## src/rtl/stack_pkg.sv

```systemverilog
// Shared defaults and size helpers for the data and return stacks.
package stack_pkg;

    localparam int unsigned DEF_WIDTH = 16;
    localparam int unsigned DEF_DEPTH = 16;

    // TOS and NEXT live in registers, so the RAM holds the rest.
    function automatic int unsigned spill_size(input int unsigned depth);
        return depth - 2;
    endfunction

    // Pointer width needed to address n spill words (at least 1 bit).
    function automatic int unsigned ptr_width(input int unsigned n);
        int unsigned w;
        w = 1;
        while ((1 << w) < n) begin
            w = w + 1;
        end
        return w;
    endfunction

    localparam int unsigned DEF_SPILL = spill_size(DEF_DEPTH);
    localparam int unsigned DEF_PTR_W = ptr_width(DEF_SPILL);

endpackage

```

## src/rtl/stack_ram.sv

```systemverilog
// Spill RAM: synchronous write, asynchronous read. Shared with the return stack.
module stack_ram #(
    parameter int unsigned WIDTH = 16,
    parameter int unsigned WORDS = 14,
    parameter int unsigned PTR_W = 4
) (
    input  logic             clk,
    input  logic             we,
    input  logic [PTR_W-1:0] waddr,
    input  logic [WIDTH-1:0] wdata,
    input  logic [PTR_W-1:0] raddr,
    output logic [WIDTH-1:0] rdata
);

    logic [WIDTH-1:0] mem [WORDS];

    // Write port; contents are deliberately not reset.
    always_ff @(posedge clk) begin
        if (we) begin
            mem[waddr] <= wdata;
        end
    end

    assign rdata = mem[raddr];

endmodule

```

## src/rtl/data_stack.sv

```systemverilog
// Data stack: TOS/NEXT registers plus a spill RAM addressed by a wrapping pointer.
// Optional macro DSTACK_GUARD_EN: suppresses push-on-full / pop-on-empty and
// raises sticky ovf/unf flags. Without it those operations proceed and flags stay 0.
module data_stack
    import stack_pkg::*;
#(
    parameter int unsigned WIDTH = DEF_WIDTH,
    parameter int unsigned DEPTH = DEF_DEPTH,
    parameter int unsigned PTR_W = DEF_PTR_W
) (
    input  logic             clk,
    input  logic             rst,
    input  logic             data_push,
    input  logic             data_pop,
    input  logic             dw_tos,
    input  logic             dw_next,
    input  logic [WIDTH-1:0] tos_in,
    input  logic [WIDTH-1:0] next_in,
    output logic [WIDTH-1:0] tos,
    output logic [WIDTH-1:0] next,
    output logic             tos_or,
    output logic [PTR_W+1:0] depth,
    output logic             empty,
    output logic             full,
    input  logic             err_clr,
    output logic             ovf,
    output logic             unf
);

    localparam int unsigned SPILL = spill_size(DEPTH);
    localparam int unsigned DW    = PTR_W + 2;

    localparam logic [PTR_W-1:0] SP_MAX    = PTR_W'(SPILL - 1);
    localparam logic [PTR_W-1:0] SP_ONE    = PTR_W'(1);
    localparam logic [DW-1:0]    DEPTH_MAX = DW'(DEPTH);
    localparam logic [DW-1:0]    D_ONE     = DW'(1);
    localparam logic [DW-1:0]    D_TWO     = DW'(2);

    logic [WIDTH-1:0] tos_q, tos_d;
    logic [WIDTH-1:0] next_q, next_d;
    logic [PTR_W-1:0] sp_q, sp_d;
    logic [DW-1:0]    depth_q, depth_d;
    logic             ovf_q, ovf_d;
    logic             unf_q, unf_d;

    logic             push_op, pop_op;
    logic             ovf_evt, unf_evt;
    logic             is_empty, is_full;
    logic [PTR_W-1:0] sp_inc, sp_dec;
    logic             ram_we;
    logic [WIDTH-1:0] ram_rdata;

    assign is_empty = (depth_q == '0);
    assign is_full  = (depth_q == DEPTH_MAX);

    // Push and pop together is illegal and degrades to a plain register write.
    assign push_op = data_push & ~data_pop;
    assign pop_op  = data_pop & ~data_push;

`ifdef DSTACK_GUARD_EN
    assign ovf_evt = push_op & is_full;
    assign unf_evt = pop_op & is_empty;
`else
    assign ovf_evt = 1'b0;
    assign unf_evt = 1'b0;
`endif

    // Pointer arithmetic modulo the spill size, which need not be a power of two.
    assign sp_inc = (sp_q == SP_MAX) ? '0 : sp_q + SP_ONE;
    assign sp_dec = (sp_q == '0) ? SP_MAX : sp_q - SP_ONE;

    stack_ram #(
        .WIDTH (WIDTH),
        .WORDS (SPILL),
        .PTR_W (PTR_W)
    ) u_ram (
        .clk   (clk),
        .we    (ram_we),
        .waddr (sp_q),
        .wdata (next_q),
        .raddr (sp_dec),
        .rdata (ram_rdata)
    );

    // Next-state for the stack registers, pointer, depth and sticky flags.
    always_comb begin
        tos_d   = tos_q;
        next_d  = next_q;
        sp_d    = sp_q;
        depth_d = depth_q;
        ram_we  = 1'b0;

        if (ovf_evt || unf_evt) begin
            // Guarded error: the whole operation is dropped, strobes included.
        end else if (push_op) begin
            if (depth_q >= D_TWO) begin
                ram_we = 1'b1;
                sp_d   = sp_inc;
            end
            next_d  = dw_next ? next_in : tos_q;
            tos_d   = dw_tos ? tos_in : tos_q;
            depth_d = is_full ? depth_q : depth_q + D_ONE;
        end else if (pop_op) begin
            if (depth_q > D_TWO) begin
                sp_d = sp_dec;
            end
            next_d  = dw_next ? next_in : ram_rdata;
            tos_d   = dw_tos ? tos_in : next_q;
            depth_d = is_empty ? depth_q : depth_q - D_ONE;
        end else begin
            if (dw_tos) begin
                tos_d = tos_in;
            end
            if (dw_next) begin
                next_d = next_in;
            end
        end

        // A new error in the same cycle as err_clr wins.
        ovf_d = (ovf_q & ~err_clr) | ovf_evt;
        unf_d = (unf_q & ~err_clr) | unf_evt;
    end

    // State registers with synchronous reset; RAM contents are left alone.
    always_ff @(posedge clk) begin
        if (rst) begin
            tos_q   <= '0;
            next_q  <= '0;
            sp_q    <= '0;
            depth_q <= '0;
            ovf_q   <= 1'b0;
            unf_q   <= 1'b0;
        end else begin
            tos_q   <= tos_d;
            next_q  <= next_d;
            sp_q    <= sp_d;
            depth_q <= depth_d;
            ovf_q   <= ovf_d;
            unf_q   <= unf_d;
        end
    end

    assign tos    = tos_q;
    assign next   = next_q;
    assign tos_or = |tos_q;
    assign depth  = depth_q;
    assign empty  = is_empty;
    assign full   = is_full;
    assign ovf    = ovf_q;
    assign unf    = unf_q;

endmodule

```

## config.mk

```make
export PLATFORM = ihp-sg13g2
export DESIGN_NAME = data_stack
export DESIGN_NICKNAME = d
export VERILOG_FILES = /design/src/rtl/stack_pkg.sv /design/src/rtl/stack_ram.sv /design/src/rtl/data_stack.sv
export SDC_FILE = /design/constraint.sdc
export NUM_CORES = 1
export LEC_CHECK = 0
export BUFFER_PORTS_ARGS = -buffer_cell sg13g2_buf_2
export CORE_ASPECT_RATIO = 1.75
export CORE_UTILIZATION = 60
export CTS_CLUSTER_DIAMETER = 50
export CTS_CLUSTER_SIZE = 7
export DETAILED_ROUTE_END_ITERATION = 10
export PLACE_DENSITY = 0.91
export SYNTH_ARGS = -nofsm -noshare
export SYNTH_HDL_FRONTEND = slang
export SYNTH_SLANG_ARGS = --single-unit
```

## constraint.sdc

```tcl
create_clock -name clk -period 2.11 [get_ports clk]
set_input_delay 0.422 -clock clk [delete_from_list [all_inputs] [get_ports clk]]
set_output_delay 0.422 -clock clk [all_outputs]
set_load 0.01 [all_outputs]
```

==> summary.md, run 1 <==
| Metric | Value |
|---|---|
| Clock buffer depth | 3 |
| Pin count of the biggest net entering global routing | 9 |
| Share of layout cells above drive strength 1 | 9.10% |
| Grt ovf | 0 |
| Ports | 82 |
| Die Wd | 192 um |
| Max Cap Viol | 0 |
| WHS | 269 ps |
| Hold Buf Count CTS | 0 |
| CP Launch Type | register |
| 1st-iter DRT viols | 1232 |
| Setup Crit Path Kind | reg2reg |
| Total GRT Usage | 12.8% |
| Routed wire per std cell | 32.8 um |
| Clock transition at path regs | 20 ps |
| Placement row count | 72 |
| Clk_skew | 8.53 ps |
| Tap Cells | 0 |
| DRC | 0 |
| TritonRoute pass-1 iters | 5 |
| Placed Area | 28200 um2 |
| Pint | 12.5 mW |
| Worst path slowest cell | nor2b_1 |
| Critical Path Fanout Max | 8 |
| Switching share of power | 24.4% |
| Clock latency on the worst-skew pair | 310 ps |
| RSZ-0062 raised after global routing | false |
| Synth cell types | 37 |
| Status | complete, no violations |
| Psw | 4.03 mW |
| Lkg Pwr | 1030 nW |
| Initial antenna violation count | 0 |
| Worst R2R Start | sp_q[1]$_SDFFE_PP0P_ |
| # clock sinks | 268 |
| Die Footprint | 59700 um2 |
| Hold Vio Cnt, Final | 0 |
| PD cells | 545 nW/um2 |
| First-pass GRT wire length | 87800 um |
| Hold/Removal Path Class | reg2reg |
| Synth warn | 1 |
| Comb power frac | 21.7% |
| Antenna viol nets, final | 0 |
| Clock buffer count from CTS | 48 |
| Mapped Area | 26000 um2 |
| CTS tree | built |
| Worst ir drop on vdd | 0.00814 V |
| PostCTS Resize Cnt | 0 |
| Port Buf Inserts | 81 |
| CP Data Required Time | 2270 ps |
| Top cell by count, worst path | buf_1 |
| Flop pwr share | 49.8% |
| Crit path time final | 1890 ps |
| Final HPWL DP | 41800 um |
| Bufs and invs on worst path | 3 |
| RD Place Congestion | 0.476 |
| Fin nets | 1809 |
| Final core occ | 71.0% |
| Die Y | 310 um |
| Min-delay src | ovf$_SDFF_PP0_ |
| Family with the most delay on the worst path | buffers and inverters |
| Post-CTS Setup Inserts | 0 |
| H-Tree Depth | 3 |
| Slew @ Worst Pin | 494 ps |
| Via count | 12348 |
| Finish-stage setup viols | 0 |
| Synth Area per Inst | 19.3 um2 |
| Area delta synth->final | 16.7% |
| CP max stage delay | 310 ps |
| Sequence of cells on the critical path | buf_1 > nor2b_1 > buf_1 > buf_1 > a221oi_1 > a221oi_1 > a22oi_1 > o21ai_1 |
| Tcrit/Tclk final | 89.4% |
| Post-route cell area | 30300 um2 |
| F_max | 530 MHz |
| DP Worst Slack | 262 ps |
| Final wirelength | 58000 um |
| Vias in the first global route | 11591 |
| Max Slew Vio Count | 0 |
| CP arrival | 2040 ps |
| TNS Setup | 0 ps |
| Register area share after synthesis | 50.5% |
| CTS root buffer | buf_8 |
| Inst Count DP | 1720 |
| Rel. slew slack | 80.3% |
| Core ar. | 42700 um2 |
| CP Launch Point | sp_q[1]$_SDFFE_PP0P_ |
| Inserted Diodes | 0 |
| Setup WS post-layout | 224 ps |
| Clock power share | 28.5% |
| Post-synthesis cell count | 1346 |
| Post-Layout Cell Count | 1770 |
| Critical Path End Type | register |
| Initial Utilization | 60.8% |
| Total power | 16.5 mW |
| Max-fanout violation count | 0 |
| Via density | 6.98 |
| #FFs+latches synth | 268 |
[layout make-up]
type                            count  area [um2]
Multi-Input combinational cell    899       10900
Fill cell                        1566       12400
Timing Repair Buffer              263        2130
Sequential cell                   268       13100
Tie cell                          268        1950
Inverter                           22         127
Clock buffer                       50        2070
[cell families after synthesis]
group	count (synthesis)	synth area share (%)
other	1	0.0279
AO/OA/AOI/OAI	338	13.2
buffers and inverters	178	7.46
multiplexers	270	18.9
flip-flops	268	50.5
XOR/XNOR	8	0.447
AND/OR/NAND/NOR	283	9.43
[per-layer routing]
| layer | routed length (um) | GRT usage, % |
|---|---|---|
| Metal5 | 101 | 0 |
| Metal2 | 30900 | 36.7 |
| Metal3 | 20100 | 15.1 |
| Metal4 | 6940 | 1.48 |
[flip-flops by register name (all words and copies together), names as in the netlist]
name and count:
next 16, sp_q 4, unf 1, ovf 1, tos 16, u_ram.mem 224
depth 6
[path summary, 6_finish.rpt]
check	to	slack, ps	cells after the start
worst max register to register	next[8]$_SDFFE_PP0P_	220	8
worst min register to register	ovf$_SDFF_PP0_	270	1
worst max-delay path	next[8]$_SDFFE_PP0P_	220	8
worst min-delay path	ovf$_SDFF_PP0_	270	1
[worst reg2reg max path, delay by kind of cell (launching register included)]
kind,cells,stage delay (ps)
compound gates,4,510
buf+inv,3,690
flops,1,220
simple gates,1,310
[synth_stat cells, drive strengths merged]
master       number  area [um2]
a221oi           33         479
or3               2        25.4
or2              14         127
and3              1        12.7
nor3             15         158
a21oi           105         953
o21ai           122        1110
nand2            62         450
buf             155        1800
and2              8        72.6
dfrbpq          268       13100
mux2            270        4910
nor2b            18         171
nand3            29         263
nand3b            1        12.7
nand4             3        32.7
and4              1        14.5
inv              22         127
xnor2             8         116
nor2             52         388
a22oi            53         575
dlygate4sd2       1        14.5
or4               1        14.5
nand2b           66         599
tiehi             1        7.26
a21o             25         318
nor4             10         109
[cell usage in the layout (no fill, tap or decap), types with 41 or more instances in the layout]
master | netlist | final
nand2_1 | 62 | 62
mux2_1 | 266 | 266
buf_16 | 5 | 41
a21oi_1 | 105 | 105
tiehi | 1 | 268
buf_2 | 22 | 93
nand2b_1 | 66 | 66
buf_1 | 86 | 166
nor2_1 | 49 | 49
a22oi_1 | 53 | 53
o21ai_1 | 122 | 122
dfrbpq_1 | 268 | 268
[power by group through the flow]
stage,registers [mW],logic [mW],clock network (mW)
after floorplan,8.13,2.55,0
after global placement,8.23,3.26,0
after detailed placement,8.26,3.39,0
after CTS,8.22,3.51,4.68
after global routing,8.28,3.87,4.87
final,8.23,3.59,4.70
Note: power is estimated with default switching activity, not from simulation.
==> run 2, diff against run 1 <==
--- a/config.mk
+++ b/config.mk
@@ -7,11 +7,11 @@
 export LEC_CHECK = 0
 export BUFFER_PORTS_ARGS = -buffer_cell sg13g2_buf_2
 export CORE_ASPECT_RATIO = 1.75
-export CORE_UTILIZATION = 60
+export CORE_UTILIZATION = 55
 export CTS_CLUSTER_DIAMETER = 50
 export CTS_CLUSTER_SIZE = 7
 export DETAILED_ROUTE_END_ITERATION = 10
-export PLACE_DENSITY = 0.91
+export PLACE_DENSITY = 0.88
 export SYNTH_ARGS = -nofsm -noshare
 export SYNTH_HDL_FRONTEND = slang
 export SYNTH_SLANG_ARGS = --single-unit
==> constraint.sdc (replaced) <==
create_clock -name clk -period 1.6 [get_ports clk]
set_input_delay 0.32 -clock clk [delete_from_list [all_inputs] [get_ports clk]]
set_output_delay 0.32 -clock clk [all_outputs]
set_load 0.01 [all_outputs]
==> summary.md, run 2 (synthesized netlist as in run 1, its figures left out) <==
| Metric | Value |
|---|---|
| Status | complete, no violations |
| Finish-stage setup viols | 0 (unchanged) |
| Bufs and invs on worst path | 2 (-1) |
| Comb power frac | 22.6% (+0.9 points) |
| TNS Setup | 0 ps (unchanged) |
| Placement row count | 75 (+4.2%) |
| Sequence of cells on the critical path | buf_1 > buf_1 > mux2_1 > a221oi_1 > o21ai_1 > a21oi_1 > a221oi_1 |
| Inst Count DP | 1750 (+1.7%) |
| Hold Buf Count CTS | 0 (unchanged) |
| Critical Path Fanout Max | 8 (unchanged) |
| CP Launch Type | register |
| Crit path time final | 1580 ps (-311 ps) |
| 1st-iter DRT viols | 1152 (-6.5%) |
| Metal2 Routed Length | 32100 um (+3.9%) |
| Hold Vio Cnt, Final | 0 (unchanged) |
| CTS root buffer | buf_16 |
| Antenna viol nets, final | 0 (unchanged) |
| Final HPWL DP | 42100 um (+0.61%) |
| R2r setup slk | 20 ps (-200 ps) |
| Clock latency on the worst-skew pair | 260 ps (-50 ps) |
| Final wirelength | 60300 um (+3.9%) |
| Clock transition at path regs | 20 ps (about the same) |
| Port Buf Inserts | 81 (unchanged) |
| Via count | 12397 (+0.40%) |
| Top reg by flops | u_ram.mem |
| Tap Cells | 0 (unchanged) |
| Flop pwr share | 47.8% (-2.0 points) |
| Vias in the first global route | 11878 (+2.5%) |
| Core ar. | 46400 um2 (+8.6%) |
| Via density | 6.88 (-1.4%) |
| Pint | 17.2 mW (+38%) |
| Routed wire per std cell | 33.4 um (+2.0%) |
| TritonRoute pass-1 iters | 5 (unchanged) |
| F_max | 635 MHz (+20%) |
| Clock buffer count from CTS | 48 (unchanged) |
| Pin count of the biggest net entering global routing | 9 (unchanged) |
| Rel. slew slack | 78.5% (-1.8 points) |
| Share of layout cells above drive strength 1 | 12.6% (+3.5 points) |
| Fin nets | 1842 (+1.8%) |
| Worst path slowest cell | dfrbpq_1 |
| Max Slew Vio Count | 0 (unchanged) |
| Fillers | 1833 (+17%) |
| Max Cap Viol | 0 (unchanged) |
| Final core occ | 67.3% (-3.7 points) |
| Max-fanout violation count | 0 (unchanged) |
| H-Tree Depth | 3 (unchanged) |
| CP Data Required Time | 1720 ps (-550 ps) |
| Clock power share | 29.6% (+1.1 points) |
| CP arrival | 1700 ps (-340 ps) |
| Hold/Removal Path Class | in2reg |
| Psw | 5.51 mW (+37%) |
| Setup Crit Path Kind | reg2reg |
| Initial antenna violation count | 0 (unchanged) |
| Tcrit/Tclk final | 98.5% (+9.1 points) |
| Leading cell types in the layout, fill and taps excluded | 268 x dfrbpq_1, 268 x tiehi, 266 x mux2_1 |
| Grt ovf | 0 (unchanged) |
| Switching share of power | 24.3% (-0.095 points) |
| PD cells | 727 nW/um2 (+33%) |
| Max FFs per register | 224 (unchanged) |
| CTS tree | built |
| # clock sinks | 268 (unchanged) |
| Die Footprint | 64300 um2 (+7.7%) |
| Clk_skew | 8.65 ps (+0.124 ps) |
| Metal3 Wirelength | 21100 um (+5.0%) |
| Worst ir drop on vdd | 0.00767 V (-5.8%) |
| WHS | 254 ps (-15.0 ps) |
| Lkg Pwr | 1220 nW (+18%) |
| Inserted Diodes | 0 (unchanged) |
| Placed Area | 28900 um2 (+2.2%) |
| Post-Layout Cell Count | 1803 (+1.9%) |
| Slew @ Worst Pin | 539 ps (+45.0 ps) |
| CP max stage delay | 250 ps (-60 ps) |
| Area delta synth->final | 20.2% |
| First-pass GRT wire length | 90200 um (+2.8%) |
| RD Place Congestion | 0.494 (+3.8%) |
| Initial Utilization | 56.0% (-4.8 points) |
| Die Y | 323 um (+3.9%) |
| Post-route cell area | 31200 um2 (+3.0%) |
| Clock buffer depth | 3 (unchanged) |
| Die Wd | 199 um (+3.6%) |
| DRC | 0 (unchanged) |
| Family with the most delay on the worst path | compound AO/OA/AOI/OAI gates |
| Metal4 wire length | 6970 um (+0.40%) |
| Ports | 82 (unchanged) |
| Total GRT Usage | 12.2% (-0.55 points) |
| Critical Path End Type | register |
==> run 2: changes by cell type in the layout (fill, tap and decap cells not counted) <==
cell      before  now
buf_2         93  119
nor2b_1       16   15
buf_8         12   21
nand2b_2       0    1
nor2b_2        2    3
buf_1        166  139
nor2_1        49   46
nor2_2         3    6
nand2_1       62   60
nand2_2        0    2
nand2b_1      66   65
buf_16        41   50
buf_4          1   17
==> run 2: metrics by stage <==
step | power (mW) | setup WS, ps
after floorplan | 14.1 | 204
after detailed placement | 15.6 | -32.5
after CTS | 22.4 | 15.9
final | 22.7 | 24.8
after global routing | 23.3 | -36.3
after global placement | 15.4 | 2.72
==> run 2: area by class of cell <==
type,count,area [um2],share of cell area (%)
clock buffers,50,2270,7.26
inverters,22,127,0.407
multi-input cells,899,10900,35.0
flip-flops and latches,268,13100,42.0
tie cells,268,1950,6.23
repair buffers,296,2830,9.06
==> run 2: per-layer routing <==
metal	GRT usage (%)	part of all wire [%]	vias up
Metal5	0	0.20	-
Metal4	1.95	12	17
Metal3	14.5	35	927
Metal2	34.8	53	5814
Metal1	-	-	5639
==> run 2: timing repair <==
action | in CTS | in global routing
pin swaps | 0 | 2
setup buffers | 0 | 3
cloned | 0 | 0
gates resized for setup | 2 | 20
endpoints found under the setup margin | 7 | 99
==> run 2: worst paths after layout <==
kind,startpoint,end,cells past startpoint
setup reg to reg,sp_q[2]$_SDFFE_PP0P_,next[6]$_SDFFE_PP0P_,7
hold / removal,tos_in[0],tos[0]$_SDFF_PP0_,3
hold reg to reg,ovf$_SDFF_PP0_,ovf$_SDFF_PP0_,1
setup / recovery,sp_q[2]$_SDFFE_PP0P_,next[6]$_SDFFE_PP0P_,7
==> run 2: power groups by stage <==
stage	logic [mW]	clock network [mW]	registers [mW]
2_1_floorplan	3.37	0	10.7
3_3_place_gp	4.58	0	10.8
3_5_place_dp	4.72	0	10.9
4_1_cts	4.92	6.67	10.8
5_1_grt	5.51	6.92	10.9
6_report	5.14	6.71	10.9
==> run 2: tightest hold or removal path, cell delays in order <==
cell     delay, ps
buf_2           60
a21oi_1         70
nor2_1          40
==> run 3, diff against run 2 <==
--- a/config.mk
+++ b/config.mk
@@ -7,11 +7,11 @@
 export LEC_CHECK = 0
 export BUFFER_PORTS_ARGS = -buffer_cell sg13g2_buf_2
 export CORE_ASPECT_RATIO = 1.75
-export CORE_UTILIZATION = 55
+export CORE_UTILIZATION = 60
 export CTS_CLUSTER_DIAMETER = 50
 export CTS_CLUSTER_SIZE = 7
 export DETAILED_ROUTE_END_ITERATION = 10
-export PLACE_DENSITY = 0.88
+export PLACE_DENSITY = 0.91
 export SYNTH_ARGS = -nofsm -noshare
 export SYNTH_HDL_FRONTEND = slang
 export SYNTH_SLANG_ARGS = --single-unit
==> constraint.sdc (replaced) <==
create_clock -name clk -period 1.8 [get_ports clk]
set_input_delay 0.36 -clock clk [delete_from_list [all_inputs] [get_ports clk]]
set_output_delay 0.36 -clock clk [all_outputs]
set_load 0.01 [all_outputs]
==> summary.md, run 3 (synthesized netlist as in run 1, its figures left out) <==
| Metric | Value |
|---|---|
| Critical Path End Type | register |
| DRC | 0 (unchanged) |
| Finish-stage setup viols | 0 (unchanged) |
| Total GRT Usage | 13.3% (+1.1 points) |
| 1st-iter DRT viols | 1311 (+14%) |
| CTS root buffer | buf_8 |
| Family with the most delay on the worst path | compound AO/OA/AOI/OAI gates |
| Post-CTS Setup Inserts | 0 (unchanged) |
| Pin count of the biggest net entering global routing | 9 (unchanged) |
| PD cells | 636 nW/um2 (-13%) |
| Psw | 4.84 mW (-12%) |
| Critical Path Fanout Max | 8 (unchanged) |
| Comb power frac | 22.2% (-0.4 points) |
| Via density | 7.10 (+3.2%) |
| Clock transition at path regs | 30 ps (about the same) |
| Max Slew Vio Count | 0 (unchanged) |
| Ports | 82 (unchanged) |
| F_max | 579 MHz (-8.8%) |
| Max-fanout violation count | 0 (unchanged) |
| Clock power share | 28.0% (-1.6 points) |
| Placement row count | 72 (-4.0%) |
| Routed wire per std cell | 34.1 um (+1.9%) |
| Setup WS post-layout | 72.9 ps (+48.2 ps) |
| Final wirelength | 61000 um (+1.2%) |
| # clock sinks | 268 (unchanged) |
| Max Cap Viol | 0 (unchanged) |
| Port Buf Inserts | 81 (unchanged) |
| First-pass GRT wire length | 92200 um (+2.2%) |
| Hold Vio Cnt, Final | 0 (unchanged) |
| Hold/Removal Path Class | in2reg |
| Final HPWL DP | 42800 um (+1.7%) |
| Switching share of power | 24.9% (+0.60 points) |
| Bufs and invs on worst path | 2 (unchanged) |
| Tap Cells | 0 (unchanged) |
| Metal4 wire length | 7140 um (+2.4%) |
| DP Worst Slack | 106 ps (+138 ps) |
| Lkg Pwr | 1020 nW (-17%) |
| CTS tree | built |
| Fin nets | 1830 (-0.65%) |
| Rel. slew slack | 86.2% (+7.7 points) |
| RSZ-0062 raised after global routing | false |
| Die Y | 310 um (-3.8%) |
| H-Tree Depth | 3 (unchanged) |
| Worst path slowest cell | dfrbpq_1 |
| Area delta synth->final | 17.8% |
| Antenna viol nets, final | 0 (unchanged) |
| Die Footprint | 59700 um2 (-7.2%) |
| Slew @ Worst Pin | 346 ps (-193 ps) |
| Setup Crit Path Kind | reg2reg |
| CP max stage delay | 270 ps (+20 ps) |
| CP Data Required Time | 1970 ps (+250 ps) |
| TritonRoute pass-1 iters | 5 (unchanged) |
| Core ar. | 42700 um2 (-7.9%) |
| Clk_skew | 10.1 ps (+1.44 ps) |
| RD Place Congestion | 0.480 (-2.8%) |
| Metal2 Routed Length | 32400 um (+0.79%) |
| Final core occ | 71.6% (+4.3 points) |
| Leading cell types in the layout, fill and taps excluded | 268 x dfrbpq_1, 268 x tiehi, 266 x mux2_1 |
| Initial antenna violation count | 0 (unchanged) |
| Worst ir drop on vdd | 0.0130 V (+70%) |
| Clock buffer depth | 3 (unchanged) |
| Max FFs per register | 224 (unchanged) |
| Metal3 Wirelength | 21500 um (+1.9%) |
| Status | complete, no violations |
| TNS Setup | 0 ps (unchanged) |
| Vias in the first global route | 11989 (+0.93%) |
| Inserted Diodes | 0 (unchanged) |
| Initial Utilization | 60.8% (+4.8 points) |
| Tcrit/Tclk final | 95.9% (-2.5 points) |
| Grt ovf | 0 (unchanged) |
| Crit path time final | 1730 ps (+152 ps) |
| Die Wd | 192 um (-3.5%) |
| CP arrival | 1890 ps (+190 ps) |
| Fillers | 1558 (-15%) |
| Flop pwr share | 49.8% (+2.0 points) |
| Top reg by flops | u_ram.mem |
| Clock latency on the worst-skew pair | 300 ps (+40 ps) |
| CP Launch Type | register |
| Via count | 12718 (+2.6%) |
| Share of layout cells above drive strength 1 | 10.7% (-1.9 points) |
| Sequence of cells on the critical path | or2_2 > nor3_2 > buf_1 > buf_1 > a221oi_1 > a221oi_1 > a22oi_1 > o21ai_1 |
| Pint | 14.6 mW (-15%) |
| Clock buffer count from CTS | 48 (unchanged) |
run 3: cell types whose count changed in the layout (fill, tap and decap cells not counted), moves of 2 or more:
| cell | previous run | this run |
|---|---|---|
| buf_16 | 50 | 40 |
| buf_1 | 139 | 161 |
| buf_8 | 21 | 17 |
| nor2_2 | 6 | 4 |
| nor2_1 | 46 | 48 |
| buf_2 | 119 | 110 |
| buf_4 | 17 | 5 |
run 3: layer usage:
| layer | vias up | global-route usage (%) | part of all wire (%) |
|---|---|---|---|
| Metal4 | 12 | 1.30 | 12 |
| Metal2 | 6126 | 38.1 | 53 |
| Metal1 | 5606 | - | - |
| Metal3 | 974 | 16.1 | 35 |
| Metal5 | - | 0 | 0.077 |
run 3: path summary, 6_finish.rpt:
| check | from | endpoint | slack, ps | cells after the start |
|---|---|---|---|---|
| hold / removal | next_in[6] | next[6]$_SDFFE_PP0P_ | 250 | 3 |
| hold reg to reg | ovf$_SDFF_PP0_ | ovf$_SDFF_PP0_ | 270 | 1 |
| setup / recovery | sp_q[2]$_SDFFE_PP0P_ | next[12]$_SDFFE_PP0P_ | 70 | 8 |
| setup reg to reg | sp_q[2]$_SDFFE_PP0P_ | next[12]$_SDFFE_PP0P_ | 70 | 8 |
run 3: stage by stage:
| stage | hold slack [ps] | std cells | instance area, um2 | power, mW |
|---|---|---|---|---|
| 6_report | 249 | 1792 | 30600 | 19.4 |
| 3_5_place_dp | 269 | 1741 | 28500 | 13.7 |
| 5_1_grt | 219 | 1792 | 30600 | 20.0 |
| 3_3_place_gp | 266 | 1740 | 28500 | 13.5 |
| 2_1_floorplan | 280 | 1613 | 27900 | 12.5 |
| 4_1_cts | 224 | 1792 | 30600 | 19.2 |
run 3: cell type report:
class / count / area, um2 / area share [%]
clock inverter: 2 / 16.3 / 0.0534
tie: 268 / 1950 / 6.36
sequential: 268 / 13100 / 42.9
multi-input combinational: 899 / 10900 / 35.7
timing repair buffer: 284 / 2430 / 7.93
clock buffer: 49 / 2030 / 6.62
inverter: 22 / 127 / 0.415
run 3: what timing repair did:
action	4_1_cts	5_1_grt
hold buffers	0	0
endpoints found under the setup margin	0	38
resized for setup	0	8
run 3: power groups by stage:
stage          logic (mW)  registers [mW]  clock network, mW
6_report             4.31            9.69               5.45
5_1_grt              4.60            9.74               5.62
4_1_cts              4.17            9.66               5.41
3_5_place_dp         3.99            9.70                  0
3_3_place_gp         3.84            9.65                  0
2_1_floorplan        2.99            9.53                  0
run 3: worst min-delay path: stages:
cell and delay [ps]:
buf_2 60, nand2_1 40, a221oi_1 50
